## config.mk

```make
export PLATFORM = asap7
export DESIGN_NAME = i2c_bus_arbiter_flat
export DESIGN_NICKNAME = d
export VERILOG_FILES = /design/src/rtl/i2c_arb_pkg.sv /design/src/rtl/i2c_bus_arbiter_if.sv /design/src/rtl/i2c_bus_arbiter_rr.sv /design/src/rtl/i2c_bus_arbiter.sv /design/src/flat_wrapper.sv
export SDC_FILE = /design/constraint.sdc
export NUM_CORES = 1
export LEC_CHECK = 0
export CAP_MARGIN = 10
export CORE_AREA = 0.8 0.8 8.7 8.9
export CORNER = WC
export CTS_BUF_LIST = BUFx2_ASAP7_75t_R
export CTS_CLUSTER_SIZE = 16
export DETAILED_ROUTE_END_ITERATION = 6
export DIE_AREA = 0 0 9.5 9.7
export DONT_BUFFER_PORTS = 1
export PLACE_DENSITY = 0.57
export SETUP_SLACK_MARGIN = 20.0
export SLEW_MARGIN = 5
export SYNTH_ARGS = -nofsm -noshare
export SYNTH_HDL_FRONTEND = slang
export SYNTH_HIERARCHICAL = 1
export SYNTH_MINIMUM_KEEP_SIZE = 0
export SYNTH_SLANG_ARGS = --single-unit
export TNS_END_PERCENT = 30
```

## constraint.sdc

```tcl
# times in ps, capacitances in fF
create_clock -name clk -period 390 [get_ports clk]
set_input_delay 78 -clock clk [delete_from_list [all_inputs] [get_ports clk]]
set_output_delay 78 -clock clk [all_outputs]
set_load 1 [all_outputs]
```

## src/rtl/i2c_arb_pkg.sv

```systemverilog
// ----------------------------------------------------------------------------
// i2c_arb_pkg
// Shared definitions for the I2C bus arbiter, the byte-level engine and the
// client sequencers that sit on top of it.
//   - i2c_inst_e   : engine instruction codes (START/STOP/READ/WRITE)
//   - arb_state_e  : arbiter FSM state encoding
//   - HOLD_CNT_W   : width of the per-grant hold watchdog counter
//   - idx_width()  : index width for a requester count (at least 1 bit)
// Optional feature macro: I2C_ARB_AUTOSTOP_EN adds the AUTOSTOP state.
// ----------------------------------------------------------------------------
package i2c_arb_pkg;

    typedef enum logic [1:0] {
        INST_START = 2'd0,
        INST_STOP  = 2'd1,
        INST_READ  = 2'd2,
        INST_WRITE = 2'd3
    } i2c_inst_e;

`ifdef I2C_ARB_AUTOSTOP_EN
    typedef enum logic [1:0] {
        ARB_IDLE     = 2'd0,
        ARB_GRANTED  = 2'd1,
        ARB_RELEASE  = 2'd2,
        ARB_AUTOSTOP = 2'd3
    } arb_state_e;
`else
    typedef enum logic [1:0] {
        ARB_IDLE    = 2'd0,
        ARB_GRANTED = 2'd1,
        ARB_RELEASE = 2'd2
    } arb_state_e;
`endif

    localparam int HOLD_CNT_W = 16;

    function automatic int idx_width(input int n);
        return (n > 1) ? $clog2(n) : 1;
    endfunction

endpackage

```

## src/rtl/i2c_bus_arbiter_if.sv

```systemverilog
// ----------------------------------------------------------------------------
// i2c_bus_arbiter_if
// Bundles the client-side and engine-side signals of the I2C bus arbiter.
//   Client side : req, grant, cli_instruction, cli_enable, cli_byte_to_send,
//                 cli_complete, cli_byte_received (client i uses slice i)
//   Engine side : i2c_instruction, i2c_enable, i2c_byte_to_send,
//                 i2c_byte_received, i2c_complete
// Modports:
//   master : the arbiter (drives grant/cli_complete and the engine command)
//   slave  : the clients plus engine (drive requests and engine responses)
// ----------------------------------------------------------------------------
interface i2c_bus_arbiter_if #(
    parameter int REQUESTERS = 2
);

    logic [REQUESTERS-1:0]   req;
    logic [REQUESTERS-1:0]   grant;
    logic [2*REQUESTERS-1:0] cli_instruction;
    logic [REQUESTERS-1:0]   cli_enable;
    logic [8*REQUESTERS-1:0] cli_byte_to_send;
    logic [REQUESTERS-1:0]   cli_complete;
    logic [7:0]              cli_byte_received;

    logic [1:0]              i2c_instruction;
    logic                    i2c_enable;
    logic [7:0]              i2c_byte_to_send;
    logic [7:0]              i2c_byte_received;
    logic                    i2c_complete;

    modport master (
        input  req, cli_instruction, cli_enable, cli_byte_to_send,
               i2c_byte_received, i2c_complete,
        output grant, cli_complete, cli_byte_received,
               i2c_instruction, i2c_enable, i2c_byte_to_send
    );

    modport slave (
        output req, cli_instruction, cli_enable, cli_byte_to_send,
               i2c_byte_received, i2c_complete,
        input  grant, cli_complete, cli_byte_received,
               i2c_instruction, i2c_enable, i2c_byte_to_send
    );

endinterface

```

## src/rtl/i2c_bus_arbiter_rr.sv

```systemverilog
// ----------------------------------------------------------------------------
// rr_arbiter
// Purely combinational round-robin picker. Searches eligible requests
// (req_i & ~mask_i) starting at last_i+1 and wrapping at N-1 -> 0.
//   req_i      : request vector
//   last_i     : index of the most recent grant
//   mask_i     : requests to ignore (recently revoked clients)
//   pick_o     : one-hot selection, zero when nothing is eligible
//   pick_idx_o : binary index of pick_o
//   valid_o    : a selection was made
// ----------------------------------------------------------------------------
module rr_arbiter #(
    parameter  int N  = 2,
    localparam int IW = (N > 1) ? $clog2(N) : 1
) (
    input  logic [N-1:0]  req_i,
    input  logic [IW-1:0] last_i,
    input  logic [N-1:0]  mask_i,
    output logic [N-1:0]  pick_o,
    output logic [IW-1:0] pick_idx_o,
    output logic          valid_o
);

    logic [N-1:0] elig;

    assign elig = req_i & ~mask_i;

    // NOTE: every output gets a default before the search loop so that no
    // path leaves a value unassigned, which would infer a latch.
    always_comb begin
        pick_o     = '0;
        pick_idx_o = '0;
        valid_o    = 1'b0;
        // k = N brings the search back to last_i itself, so a lone
        // requester can be re-granted.
        for (int k = 1; k <= N; k++) begin
            if (!valid_o && elig[(int'(last_i) + k) % N]) begin
                valid_o                          = 1'b1;
                pick_o[(int'(last_i) + k) % N]   = 1'b1;
                pick_idx_o                       = IW'((int'(last_i) + k) % N);
            end
        end
    end

endmodule

```

## src/rtl/i2c_bus_arbiter.sv

```systemverilog
// ----------------------------------------------------------------------------
// i2c_bus_arbiter
// Shares one byte-level I2C engine between REQUESTERS clients. Grants are
// round-robin and locked from grant until the owner drops req with no engine
// operation in flight. A hold watchdog revokes a grant held for HOLD_MAX
// cycles while the engine is idle, and masks the revoked client until its
// req has been seen low. Every change of owner has at least one cycle with
// grant == 0.
// Ports:
//   clk          : engine clock
//   rst_n        : asynchronous active-low reset
//   bus          : i2c_bus_arbiter_if.master (client requests/fields,
//                  engine command/response)
//   hold_timeout : one-cycle pulse when the watchdog revokes a grant
// Optional feature macro: I2C_ARB_AUTOSTOP_EN -- when defined, a release or
// revocation with the bus still open issues a STOP (AUTOSTOP state) before
// the next owner is granted.
// ----------------------------------------------------------------------------
module i2c_bus_arbiter
    import i2c_arb_pkg::*;
#(
    parameter int                    REQUESTERS = 2,
    parameter logic [HOLD_CNT_W-1:0] HOLD_MAX   = 16'd60000
) (
    input  logic                  clk,
    input  logic                  rst_n,
    i2c_bus_arbiter_if.master     bus,
    output logic                  hold_timeout
);

    localparam int IW = idx_width(REQUESTERS);

    arb_state_e              state_q;
    logic [REQUESTERS-1:0]   grant_q;
    logic [REQUESTERS-1:0]   mask_q;
    logic [IW-1:0]           last_q;      // also the current owner's index
    logic [HOLD_CNT_W-1:0]   hold_cnt_q;
    logic [HOLD_CNT_W-1:0]   hold_cnt_d;
    logic                    hold_timeout_q;

    logic [REQUESTERS-1:0]   pick;
    logic [IW-1:0]           pick_idx;
    logic                    pick_valid;
    logic                    release_now;
    logic                    wd_fire;

    rr_arbiter #(.N(REQUESTERS)) u_rr (
        .req_i      (bus.req),
        .last_i     (last_q),
        .mask_i     (mask_q),
        .pick_o     (pick),
        .pick_idx_o (pick_idx),
        .valid_o    (pick_valid)
    );

`ifdef I2C_ARB_AUTOSTOP_EN
    logic bus_open_q;
    logic complete_q;
    logic cpl_rise;

    assign cpl_rise = bus.i2c_complete & ~complete_q;

    // Tracks whether a START has completed without a matching STOP, so a
    // departing owner cannot leave the bus claimed.
    always_ff @(posedge clk or negedge rst_n) begin
        if (!rst_n) begin
            bus_open_q <= 1'b0;
            complete_q <= 1'b0;
        end else begin
            complete_q <= bus.i2c_complete;
            if (cpl_rise && bus.i2c_instruction == INST_START) begin
                bus_open_q <= 1'b1;
            end else if (cpl_rise && bus.i2c_instruction == INST_STOP) begin
                bus_open_q <= 1'b0;
            end
        end
    end
`endif

    // Engine mux is combinational from the grant register so that an async
    // reset removes the enable in the same cycle.
    always_comb begin
        bus.i2c_instruction  = INST_START;
        bus.i2c_enable       = 1'b0;
        bus.i2c_byte_to_send = '0;
        if (|grant_q) begin
            bus.i2c_instruction  = bus.cli_instruction[2*int'(last_q) +: 2];
            bus.i2c_enable       = bus.cli_enable[last_q];
            bus.i2c_byte_to_send = bus.cli_byte_to_send[8*int'(last_q) +: 8];
        end
`ifdef I2C_ARB_AUTOSTOP_EN
        else if (state_q == ARB_AUTOSTOP) begin
            bus.i2c_instruction = INST_STOP;
            bus.i2c_enable      = 1'b1;
        end
`endif
    end

    assign bus.grant             = grant_q;
    assign bus.cli_complete      = {REQUESTERS{bus.i2c_complete}} & grant_q;
    assign bus.cli_byte_received = bus.i2c_byte_received;
    assign hold_timeout          = hold_timeout_q;

    assign hold_cnt_d  = (hold_cnt_q == HOLD_MAX) ? hold_cnt_q : hold_cnt_q + 1'b1;

    // The engine enable gates both exits: an operation in flight is never
    // cut off, whether by a late req drop or by the watchdog.
    assign release_now = (state_q == ARB_GRANTED) && !bus.req[last_q] && !bus.i2c_enable;
    assign wd_fire     = (state_q == ARB_GRANTED) && !release_now &&
                         (hold_cnt_q == HOLD_MAX) && !bus.i2c_enable;

    // NOTE: sequential state uses non-blocking assignments only, so every
    // register samples pre-edge values and later assignments in the block
    // (e.g. the mask on revocation) override earlier defaults cleanly.
    always_ff @(posedge clk or negedge rst_n) begin
        if (!rst_n) begin
            state_q        <= ARB_IDLE;
            grant_q        <= '0;
            mask_q         <= '0;
            last_q         <= IW'(REQUESTERS - 1);
            hold_cnt_q     <= '0;
            hold_timeout_q <= 1'b0;
        end else begin
            hold_timeout_q <= 1'b0;
            // A revoked client is unmasked once its req has been seen low.
            mask_q         <= mask_q & bus.req;

            case (state_q)
                ARB_IDLE: begin
                    if (pick_valid) begin
                        grant_q    <= pick;
                        last_q     <= pick_idx;
                        hold_cnt_q <= '0;
                        state_q    <= ARB_GRANTED;
                    end
                end

                ARB_GRANTED: begin
                    hold_cnt_q <= hold_cnt_d;
                    if (release_now || wd_fire) begin
                        grant_q <= '0;
                        if (wd_fire) begin
                            hold_timeout_q <= 1'b1;
                            mask_q         <= (mask_q & bus.req) | grant_q;
                        end
`ifdef I2C_ARB_AUTOSTOP_EN
                        state_q <= bus_open_q ? ARB_AUTOSTOP : ARB_RELEASE;
`else
                        state_q <= ARB_RELEASE;
`endif
                    end
                end

                ARB_RELEASE: begin
                    state_q <= ARB_IDLE;
                end

`ifdef I2C_ARB_AUTOSTOP_EN
                ARB_AUTOSTOP: begin
                    // Enable drops with the state change, one cycle after
                    // the engine reports the STOP complete.
                    if (bus.i2c_complete) begin
                        state_q <= ARB_RELEASE;
                    end
                end
`endif

                default: begin
                    grant_q <= '0;
                    state_q <= ARB_IDLE;
                end
            endcase
        end
    end

endmodule

```

## src/flat_wrapper.sv

```systemverilog
// flat-port wrapper written by rule: the top's interface ports become plain ports
module i2c_bus_arbiter_flat import i2c_arb_pkg::*;
#(
    parameter int                    REQUESTERS = 2,
    parameter logic [HOLD_CNT_W-1:0] HOLD_MAX   = 16'd60000
)
  (clk, rst_n, hold_timeout, bus_req, bus_cli_instruction, bus_cli_enable, bus_cli_byte_to_send, bus_i2c_byte_received, bus_i2c_complete, bus_grant, bus_cli_complete, bus_cli_byte_received, bus_i2c_instruction, bus_i2c_enable, bus_i2c_byte_to_send);
  i2c_bus_arbiter_if #(.REQUESTERS(REQUESTERS)) bus_i ();
  input  logic clk;
  input  logic rst_n;
  output logic hold_timeout;
  input wire logic [$bits(bus_i.req)-1:0] bus_req;
  input wire logic [$bits(bus_i.cli_instruction)-1:0] bus_cli_instruction;
  input wire logic [$bits(bus_i.cli_enable)-1:0] bus_cli_enable;
  input wire logic [$bits(bus_i.cli_byte_to_send)-1:0] bus_cli_byte_to_send;
  input wire logic [$bits(bus_i.i2c_byte_received)-1:0] bus_i2c_byte_received;
  input wire logic [$bits(bus_i.i2c_complete)-1:0] bus_i2c_complete;
  output wire logic [$bits(bus_i.grant)-1:0] bus_grant;
  output wire logic [$bits(bus_i.cli_complete)-1:0] bus_cli_complete;
  output wire logic [$bits(bus_i.cli_byte_received)-1:0] bus_cli_byte_received;
  output wire logic [$bits(bus_i.i2c_instruction)-1:0] bus_i2c_instruction;
  output wire logic [$bits(bus_i.i2c_enable)-1:0] bus_i2c_enable;
  output wire logic [$bits(bus_i.i2c_byte_to_send)-1:0] bus_i2c_byte_to_send;
  assign bus_i.req = bus_req;
  assign bus_i.cli_instruction = bus_cli_instruction;
  assign bus_i.cli_enable = bus_cli_enable;
  assign bus_i.cli_byte_to_send = bus_cli_byte_to_send;
  assign bus_i.i2c_byte_received = bus_i2c_byte_received;
  assign bus_i.i2c_complete = bus_i2c_complete;
  assign bus_grant = bus_i.grant;
  assign bus_cli_complete = bus_i.cli_complete;
  assign bus_cli_byte_received = bus_i.cli_byte_received;
  assign bus_i2c_instruction = bus_i.i2c_instruction;
  assign bus_i2c_enable = bus_i.i2c_enable;
  assign bus_i2c_byte_to_send = bus_i.i2c_byte_to_send;
  i2c_bus_arbiter #(.REQUESTERS(REQUESTERS), .HOLD_MAX(HOLD_MAX)) u_core (.clk(clk), .rst_n(rst_n), .bus(bus_i), .hold_timeout(hold_timeout));
endmodule
```

==> results of run 1 <==
[tightest hold or removal path, stage by stage]
cell     delay, ps
BUFx2           24
INVx1           12
OAI22x1         13
[metrics by stage]
step | hold WS, ps | power, W | util [%]
2_1_floorplan | 35.16 | 0.0001825 | -
3_3_place_gp | 38.09 | 0.0002116 | 46.29
3_5_place_dp | 38.47 | 0.0002122 | 46.29
4_1_cts | 18.08 | 0.0002493 | 48.72
5_1_grt | 14.87 | 0.0002677 | 49.60
6_report | 17.04 | 0.0002548 | 49.60
[final cells by class]
cell class,count,area [um^2]
fill,337,31.11
multi-input combinational,128,13.46
sequential,24,9.098
timing repair buffer,47,4.155
tap,58,1.691
tie,24,1.050
inverter,19,0.8894
clock buffer,3,0.2187
clock inverter,1,0.05832
[state kept, by name, summed over array words and instances (netlist names)]
| name | cells |
|---|---|
| u_core/hold_cnt_q | 16 |
| u_core/state_q | 2 |
| u_core/bus.grant | 2 |
| u_core/mask_q | 2 |
| u_core/last_q | 1 |
| u_core/hold_timeout | 1 |
[path summary, 6_finish.rpt]
check | startpoint | to | slack (ps) | cells past startpoint
setup / recovery | u_core/hold_cnt_q[9] | u_core/hold_cnt_q[14] | -42 | 5
hold / removal | bus_req[0] | u_core/mask_q[0] | 17 | 3
setup reg to reg | u_core/hold_cnt_q[9] | u_core/hold_cnt_q[14] | -42 | 5
hold reg to reg | u_core/bus.grant[0] | u_core/mask_q[0] | 91 | 1
max in group asynchronous | rst_n | u_core/last_q | 289 | 1
min in group asynchronous | rst_n | u_core/state_q[0] | 18 | 1
[cell families (layout without fill, tap and decap cells)]
kind of cell,Yosys count,count (layout),synth area share (%)
xor+xnor,4,4,2.714
other cells,1,24,0.1809
compound gates,36,36,16.47
simple gates,88,88,34.02
flops,24,24,37.64
buf+inv,37,70,8.987
[metal layers]
layer  global-route usage [%]  routed length, um  vias to the layer above
M1                          -                  -                      712
M2                      15.68                193                      971
M3                      12.28                213                       93
M4                      1.397                 27                       56
M5                      3.623                 40                        0
M6                          0                  0                        0
M7                          0                  0                        -
[power by group through the flow]
stage                     Clock [W]  Combinational [W]  Sequential, W
after floorplan                   0           0.000119      0.0000640
after global placement            0           0.000150      0.0000615
after detailed placement          0           0.000151      0.0000617
after CTS                 0.0000248           0.000164      0.0000604
after global routing      0.0000265           0.000180      0.0000616
final                     0.0000245           0.000169      0.0000608
[timing repair]
item | 4_1_cts | 5_1_grt
hold buffers | 3 | 0
setup buffers | 6 | 0
gates cloned | 1 | 0
gates resized for setup | 16 | 13
endpoints found under the hold margin | 26 | 0
pin swaps | 23 | 9
endpoints found under the setup margin | 35 | 35
[layout by cell type, fill, tap and decap left out, types with 3 or more instances in the layout]
master and count:
TIEHIx1 24, OR4x1 4, INVx1 16, AND4x1 3, BUFx6f 8, NAND2x1 13, AND3x1 9, BUFx3 10
AND2x4 11, OA211x2 3, OAI22x1 3, INVx2 3, DFFASRHQNx1 24, OA21x2 4, OR5x1 4, OR3x1 5
OR2x2 8, OAI21x1 6, NOR2x1 5, AOI21x1 3, AND2x2 20, BUFx2 32, AO21x1 13
==> flow_summary.yaml, run 1 <==
synth:
  ys_seq_elements: 24
  yosysSeqAreaShare_pct: 37.64
  synth.most_common_cell: "AND2x2"
  synth_area_leaders: "DFFASRHQNx1, AND2x2, BUFx2"
  yosys-top-cells-count: "AND2x2, DFFASRHQNx1, INVx1, BUFx2, NAND2x1"
  synthArstFlopShare_pct: 100.0
  yosysTopAreaCellShare_pct: 37.64
  synth-main-ff-cell: "DFFASRHQNx1"
  synth_top_area_cell: "DFFASRHQNx1"
  synth.avg_cell_area_um2: 0.1272
  syn_area_um2: 24.17
  synth_cell_types: 30
  synth_warnings: 34
  synthCells: 190
clock_tree:
  cts_max_level: 1
  cts_tree: "done"
  insertion_delay_ps: 75
  clk_path_buf_depth: 2
  clock-sinks: 24
  cts_root_buffer: "BUFx2"
  clkTransAtPathRegs_ps: 66
  cts_made_buffers: 3
setup_path:
  crit_chain: "OR5x1 > OR5x1 > OR4x1 > XOR2x2 > AND2x4"
  worstSetupPathType: "register to register"
  end_kind: "register"
  cp.arrival_ps: 488
  cp_max_fo: 3
  cp.required_ps: 446
  critPathMaxStageDelay_ps: 105
  worstPathBufferInverterCount: 0
  timing.critical_path.mode_cell: "OR5x1"
  start_kind: "register"
  critical-path-top-delay-family: "simple AND/OR/NAND/NOR gates"
  cp_slowest_cell: "DFFASRHQNx1"
layout:
  antennaDiodeCount: 0
  drive_gt1_share_pct: 43.50
  nets: 282
  area_delta_synth_final_pct: 26.66
  finalInstanceArea_um2: 30.62
  layout.cells.non_filler: 304
power_and_ir_drop:
  switching_power_w: 0.0001080
  seq_power_share_pct: 23.8
  clkPwrFrac_pct: 9.6
  power.leakage_nw: 349.9
  power_density_nw_per_um2: 8322
  pwr-share-comb_pct: 66.5
  ir_drop_uv: 2553
  internal_power_w: 0.0001464
  swShare_pct: 42.39
worst_hold_path:
  hold_path_class: "input pin to register"
global_route:
  grt_pass1_vias: 1718
  grt_pass1_wl_um: 796
  globalRouteOverflowTotal: 0
  grt_max_degree: 25
  grtUsageTotal_pct: 6.696
die:
  std_cell_rows: 29
  start_util_pct: 39.16
  io-pin-count: 59
  die_height_um: 9.700
  dieWidth_um: 9.500
  design.core.area_um2: 61.73
  dieArea_um2: 92.15
place:
  port-buffer-count: 0
  post-dp-hpwl_um: 371.5
  placed_area_um2: 28.58
  place_ws_ps: -39.26
  gp_congestion: 0.5363
  placedCellCount: 290
drt:
  antenna_left: 0
  drt_iter0_drc: 7
  avgRoutedWirePerCell_um: 1.559
  wirelength_um: 474
  drc: 0
  via_per_inst: 6.026
  via_count: 1832
  first_pass_iters: 3
timing:
  min_period_ps: 431.8
  setup_violations: 29
  fin_crit_sh_pct: 110.7
  max_freq_mhz: 2316
  worstMarginPinSlew_ps: 168.3
  rsz0062_at_grt: "true"
  fin_setup_tns_ps: -584.2
  hold_viol: 0
  max-slew-margin-rel_pct: 47.40
  setup_slack_ps: -41.77
  fin_skew_ps: 8.187
  drv_slew: 0
outcome:
  status: "finished, violations left"
  violations: "setup timing"
job:
  drv_cap: 0
No activity file was read; power rests on OpenSTA's default activity.
==> inputs of run 2 (changes only) <==
==> constraint.sdc (replaced) <==
# times in ps, capacitances in fF
create_clock -name clk -period 390 [get_ports clk]
set_input_delay 19.5 -clock clk [delete_from_list [all_inputs] [get_ports clk]]
set_output_delay 19.5 -clock clk [all_outputs]
set_load 1 [all_outputs]
==> run 2 against run 1 <==
The run still ends with setup timing unresolved. Clock power hardly changed. Sequential power hardly changed. Combinational power hardly changed. Design area is 3.2% higher. Register-to-register slack hardly changed. Fmax is 0.16% higher. Highest routed layer unchanged.
==> flow_summary.yaml, run 2 (synthesis gave the netlist of run 1 again) <==
setup_path:
  cp.required_ps: 447
  reg2reg_slack_ps: -41
  cp.arrival_ps: 488
  cp_max_fo: 3
  ff2ff_path_depth: 5
  rr_endpoint: "u_core/hold_cnt_q[14]"
  startpoint: "u_core/hold_cnt_q[9]"
  crit_chain: "OR5x1 > OR5x1 > OR4x1 > XOR2x2 > AND2x4"
  endpoint: "u_core/hold_cnt_q[14]"
  worstPathBufferInverterCount: 0
  worstSetupPathType: "register to register"
  rr_startpoint: "u_core/hold_cnt_q[9]"
  start_kind: "register"
  cp.depth: 5
  end_kind: "register"
  critPathMaxStageDelay_ps: 105
  cp_slowest_cell: "DFFASRHQNx1"
  timing.critical_path.mode_cell: "OR5x1"
  critical-path-top-delay-family: "simple AND/OR/NAND/NOR gates"
drt:
  wirelength_um: 495
  via_count: 1837
  drt_iter0_drc: 10
  via_per_inst: 5.832
  first_pass_iters: 4
  antenna_left: 0
  avgRoutedWirePerCell_um: 1.571
  wl_m4_um: 20
  drc: 0
  wl_m3_um: 231
  wl_m2_um: 205
layout:
  area_delta_synth_final_pct: 30.76
  drive_gt1_share_pct: 45.91
  nets: 293
  finalInstanceArea_um2: 31.61
  final_common_cell: "BUFx2"
  ff_latch_area_um2: 9.098
  layout.cells.non_filler: 315
  final_util_pct: 51.20
  antennaDiodeCount: 0
  largest_reg_flops: 16
  final_cell_mix: "BUFx2, DFFASRHQNx1, TIEHIx1"
  nFillCells: 348
  multi_input_area_um2: 13.71
  top_register: "u_core/hold_cnt_q"
clock_tree:
  cts_root_buffer: "BUFx2"
  insertion_delay_ps: 74
  clkTransAtPathRegs_ps: 66
  cts_made_buffers: 3
  clk_path_buf_depth: 2
  cts_tree: "done"
  cts_max_level: 1
  clock-sinks: 24
place:
  post-dp-hpwl_um: 374.8
  gp_congestion: 0.5335
  placedCellCount: 290
  placed_area_um2: 28.58
  port-buffer-count: 0
timing:
  drv_slew: 0
  fin_setup_tns_ps: -246.1
  setup_slack_ps: -41.09
  max_freq_mhz: 2320
  rsz0062_at_grt: "true"
  setup_violations: 17
  max-slew-margin-rel_pct: 52.56
  hold_viol: 0
  min_period_ps: 431.1
  fin_skew_ps: 7.696
  fin_crit_sh_pct: 110.5
  worstMarginPinSlew_ps: 151.8
  timing.hold.ws_ps: 5.783
worst_hold_path:
  hold_path_class: "input pin to register"
die:
  design.core.area_um2: 61.73
  die_height_um: 9.700
  io-pin-count: 59
  start_util_pct: 39.16
  std_cell_rows: 29
  dieWidth_um: 9.500
  dieArea_um2: 92.15
global_route:
  grt_pass1_vias: 1767
  grtUsageTotal_pct: 6.852
  grt_max_degree: 24
  globalRouteOverflowTotal: 0
  grt_pass1_wl_um: 823
power_and_ir_drop:
  power_density_nw_per_um2: 8106
  power.leakage_nw: 362.2
  ir_drop_uv: 2122
outcome:
  violations: "setup timing"
  status: "finished, violations left"
job:
  drv_cap: 0
[run 2: what timing repair did]
action	4_1_cts	5_1_grt
hold buffers	13	0
resized for setup	9	22
setup buffers	4	4
hold endpoints to repair	28	0
setup endpoints to repair	23	33
cloned	1	0
pin swaps	15	19
[run 2: worst min path at each step]
stage	startpoint	endpoint	slack (ps)	depth (start not counted)
2_1_floorplan	rst_n	u_core/last_q	-23	0
3_3_place_gp	rst_n	u_core/last_q	-20	0
3_5_place_dp	rst_n	u_core/last_q	-20	0
4_1_cts	bus_req[0]	u_core/last_q	5	4
5_1_grt	bus_req[0]	u_core/last_q	4	4
6_report	bus_req[0]	u_core/last_q	6	4
[run 2: where the power goes]
group / internal [W] / switching, W
logic: 0.0000875 / 0.0000832
clock network: 0.00000682 / 0.0000177
registers: 0.0000519 / 0.00000876
[run 2: per-layer routing]
layer | share of wire [%] | global-route usage (%)
M6 | 0 | 0
M2 | 41 | 16.09
M3 | 47 | 12.94
M4 | 4.0 | 0.9464
M7 | 0 | 0
M5 | 7.7 | 3.623
[run 2: area by class of cell]
cell class	instances	share of cell area [%]
Tie cell	24	3.321
Clock buffer	3	0.6919
Clock inverter	1	0.1845
Timing Repair Buffer	58	15.59
Tap cell	58	5.351
Multi-Input combinational cell	128	43.36
Sequential cell	24	28.78
Inverter	19	2.721
[run 2: through the flow]
stage          setup WS [ps]  total power [W]
2_1_floorplan         -53.77        0.0001825
6_report              -41.09        0.0002562
3_3_place_gp          -36.96        0.0002115
5_1_grt               -51.64        0.0002698
4_1_cts               -40.07        0.0002457
3_5_place_dp          -39.61        0.0002118
[run 2: tightest hold or removal path, stage by stage]
cell     delay, ps
AND2x4          22
BUFx2           26
AOI21x1         15
AO21x1          31
==> inputs of run 3 (changes only) <==
--- a/config.mk
+++ b/config.mk
@@ -14,7 +14,6 @@
 export DIE_AREA = 0 0 9.5 9.7
 export DONT_BUFFER_PORTS = 1
 export PLACE_DENSITY = 0.57
-export SETUP_SLACK_MARGIN = 20.0
 export SLEW_MARGIN = 5
 export SYNTH_ARGS = -nofsm -noshare
 export SYNTH_HDL_FRONTEND = slang
==> run 3 against run 2 <==
The flow still finishes with violations (setup timing). Non-clock buffer count unchanged. Largest cell class unchanged. Design area decreased by 0.42%. Critical path type unchanged. Clock power is 2% higher. Total power shrank 2.2%. Die area unchanged. Register-to-register slack hardly changed. Worst setup slack got worse by 0.78 ps. Cell count unchanged. Sequential power is 0.7% lower. Via count fell by 0.11%. Critical endpoint unchanged. Global-route usage decreased by 0.46 points. Largest power group unchanged.
==> flow_summary.yaml, run 3 (synthesis gave the netlist of run 1 again) <==
timing:
  fin_crit_sh_pct: 110.7
  hold_viol: 0
  min_period_ps: 431.9
  setup_violations: 12
  drv_slew: 0
  rsz0062_at_grt: "true"
  max-slew-margin-rel_pct: 52.35
  fin_skew_ps: 7.763
  max_freq_mhz: 2315
  setup_slack_ps: -41.88
  fin_setup_tns_ps: -166.5
  worstMarginPinSlew_ps: 152.5
layout:
  largest_reg_flops: 16
  nFillCells: 350
  top_register: "u_core/hold_cnt_q"
  antennaDiodeCount: 0
  nets: 293
  final_common_cell: "BUFx2"
  area_delta_synth_final_pct: 30.22
  final_util_pct: 50.99
  drive_gt1_share_pct: 46.30
  final_cell_mix: "BUFx2, AND2x2, DFFASRHQNx1, TIEHIx1, INVx1"
power_and_ir_drop:
  seq_power_share_pct: 24.1
  power_density_nw_per_um2: 7960
  clkPwrFrac_pct: 10.0
  ir_drop_uv: 2407
  pwr-share-comb_pct: 65.9
  power.leakage_nw: 361.4
  internal_power_w: 0.0001427
  swShare_pct: 42.90
  switching_power_w: 0.0001075
die:
  dieWidth_um: 9.500
  io-pin-count: 59
  dieArea_um2: 92.15
  std_cell_rows: 29
  die_height_um: 9.700
  start_util_pct: 39.16
  design.core.area_um2: 61.73
worst_hold_path:
  hold_path_class: "input pin to register"
global_route:
  grtUsageTotal_pct: 6.391
  grt_max_degree: 24
  globalRouteOverflowTotal: 0
  grt_pass1_vias: 1721
  grt_pass1_wl_um: 768
clock_tree:
  cts_root_buffer: "BUFx2"
  cts_tree: "done"
  insertion_delay_ps: 74
  cts_max_level: 1
  clk_path_buf_depth: 2
  clkTransAtPathRegs_ps: 67
  cts_made_buffers: 3
  clock-sinks: 24
setup_path:
  end_kind: "register"
  cp_slowest_cell: "DFFASRHQNx1"
  critical-path-top-delay-family: "simple AND/OR/NAND/NOR gates"
  critPathMaxStageDelay_ps: 105
  cp.required_ps: 447
  timing.critical_path.mode_cell: "OR5x1"
  cp.arrival_ps: 489
  crit_chain: "OR5x1 > OR5x1 > OR4x1 > XOR2x2 > AND2x4"
  worstPathBufferInverterCount: 0
  cp_max_fo: 3
  start_kind: "register"
  worstSetupPathType: "register to register"
place:
  port-buffer-count: 0
  post-dp-hpwl_um: 369.5
  gp_congestion: 0.5174
drt:
  via_per_inst: 5.825
  antenna_left: 0
  via_count: 1835
  drt_iter0_drc: 30
  wl_m3_um: 207
  wirelength_um: 474
  wl_m2_um: 190
  drc: 0
  wl_m4_um: 38
  first_pass_iters: 3
  avgRoutedWirePerCell_um: 1.505
job:
  drv_cap: 0
outcome:
  violations: "setup timing"
  status: "finished, violations left"
run 3: per-stage QoR:
step | hold slack, ps | instance area (um^2) | setup slack, ps | power (W) | std cells
4_1_cts | 3.225 | 30.62 | -42.94 | 0.0002475 | 314
3_5_place_dp | -19.34 | 28.65 | -42.37 | 0.0002123 | 291
5_1_grt | 1.081 | 31.48 | -53.81 | 0.0002646 | 315
2_1_floorplan | -23.34 | 25.19 | -54.17 | 0.0001825 | 213
6_report | 8.297 | 31.48 | -41.88 | 0.0002506 | 315
3_3_place_gp | -19.07 | 28.65 | -40.06 | 0.0002118 | 291
run 3: area by class of cell:
class	instances	area [um^2]	share of cell area [%]
Tie cell	24	1.050	3.335
Timing Repair Buffer	58	4.957	15.75
Sequential cell	24	9.098	28.90
Tap cell	58	1.691	5.373
Clock buffer	3	0.2187	0.6948
Multi-Input combinational cell	128	13.54	43.03
Clock inverter	1	0.07290	0.2316
Inverter	19	0.8456	2.686
run 3: timing repair:
item / in CTS / in global routing
cloned: 1 / 0
setup buffers: 5 / 2
pin swaps: 14 / 10
hold buffers: 13 / 0
endpoints found under the hold margin: 28 / 0
setup endpoints to repair: 19 / 32
resized for setup: 9 / 16
run 3: path summary, 6_finish.rpt:
kind	cells after the start	endpoint	startpoint	slack, ps
setup reg to reg	5	u_core/hold_cnt_q[14]	u_core/hold_cnt_q[9]	-42
hold reg to reg	1	u_core/mask_q[0]	u_core/bus.grant[0]	90
hold / removal	4	u_core/last_q	bus_req[0]	8
setup / recovery	5	u_core/hold_cnt_q[14]	u_core/hold_cnt_q[9]	-42
max in group asynchronous	5	u_core/hold_timeout	rst_n	290
min in group asynchronous	5	u_core/last_q	rst_n	12
run 3: metal layers:
metal  track usage, %  up-vias  part of all wire [%]
M1                  -      732                     -
M2              14.96      962                    40
M3              11.71       93                    44
M4              1.442       46                   8.0
M5              3.309        2                   8.0
M6            0.07418        0                     0
M7                  0        -                     0
run 3: power by group through the flow:
stage	Clock, W	Sequential [W]	Combinational (W)
4_1_cts	0.0000266	0.0000605	0.000160
5_1_grt	0.0000280	0.0000616	0.000175
3_3_place_gp	0	0.0000618	0.000150
3_5_place_dp	0	0.0000619	0.000150
6_report	0.0000250	0.0000603	0.000165
2_1_floorplan	0	0.0000640	0.000119
run 3: worst min-delay path, delay by kind of cell:
kind	cells	cell delay, ps
compound gates	2	47
simple gates	1	22
buf+inv	1	26
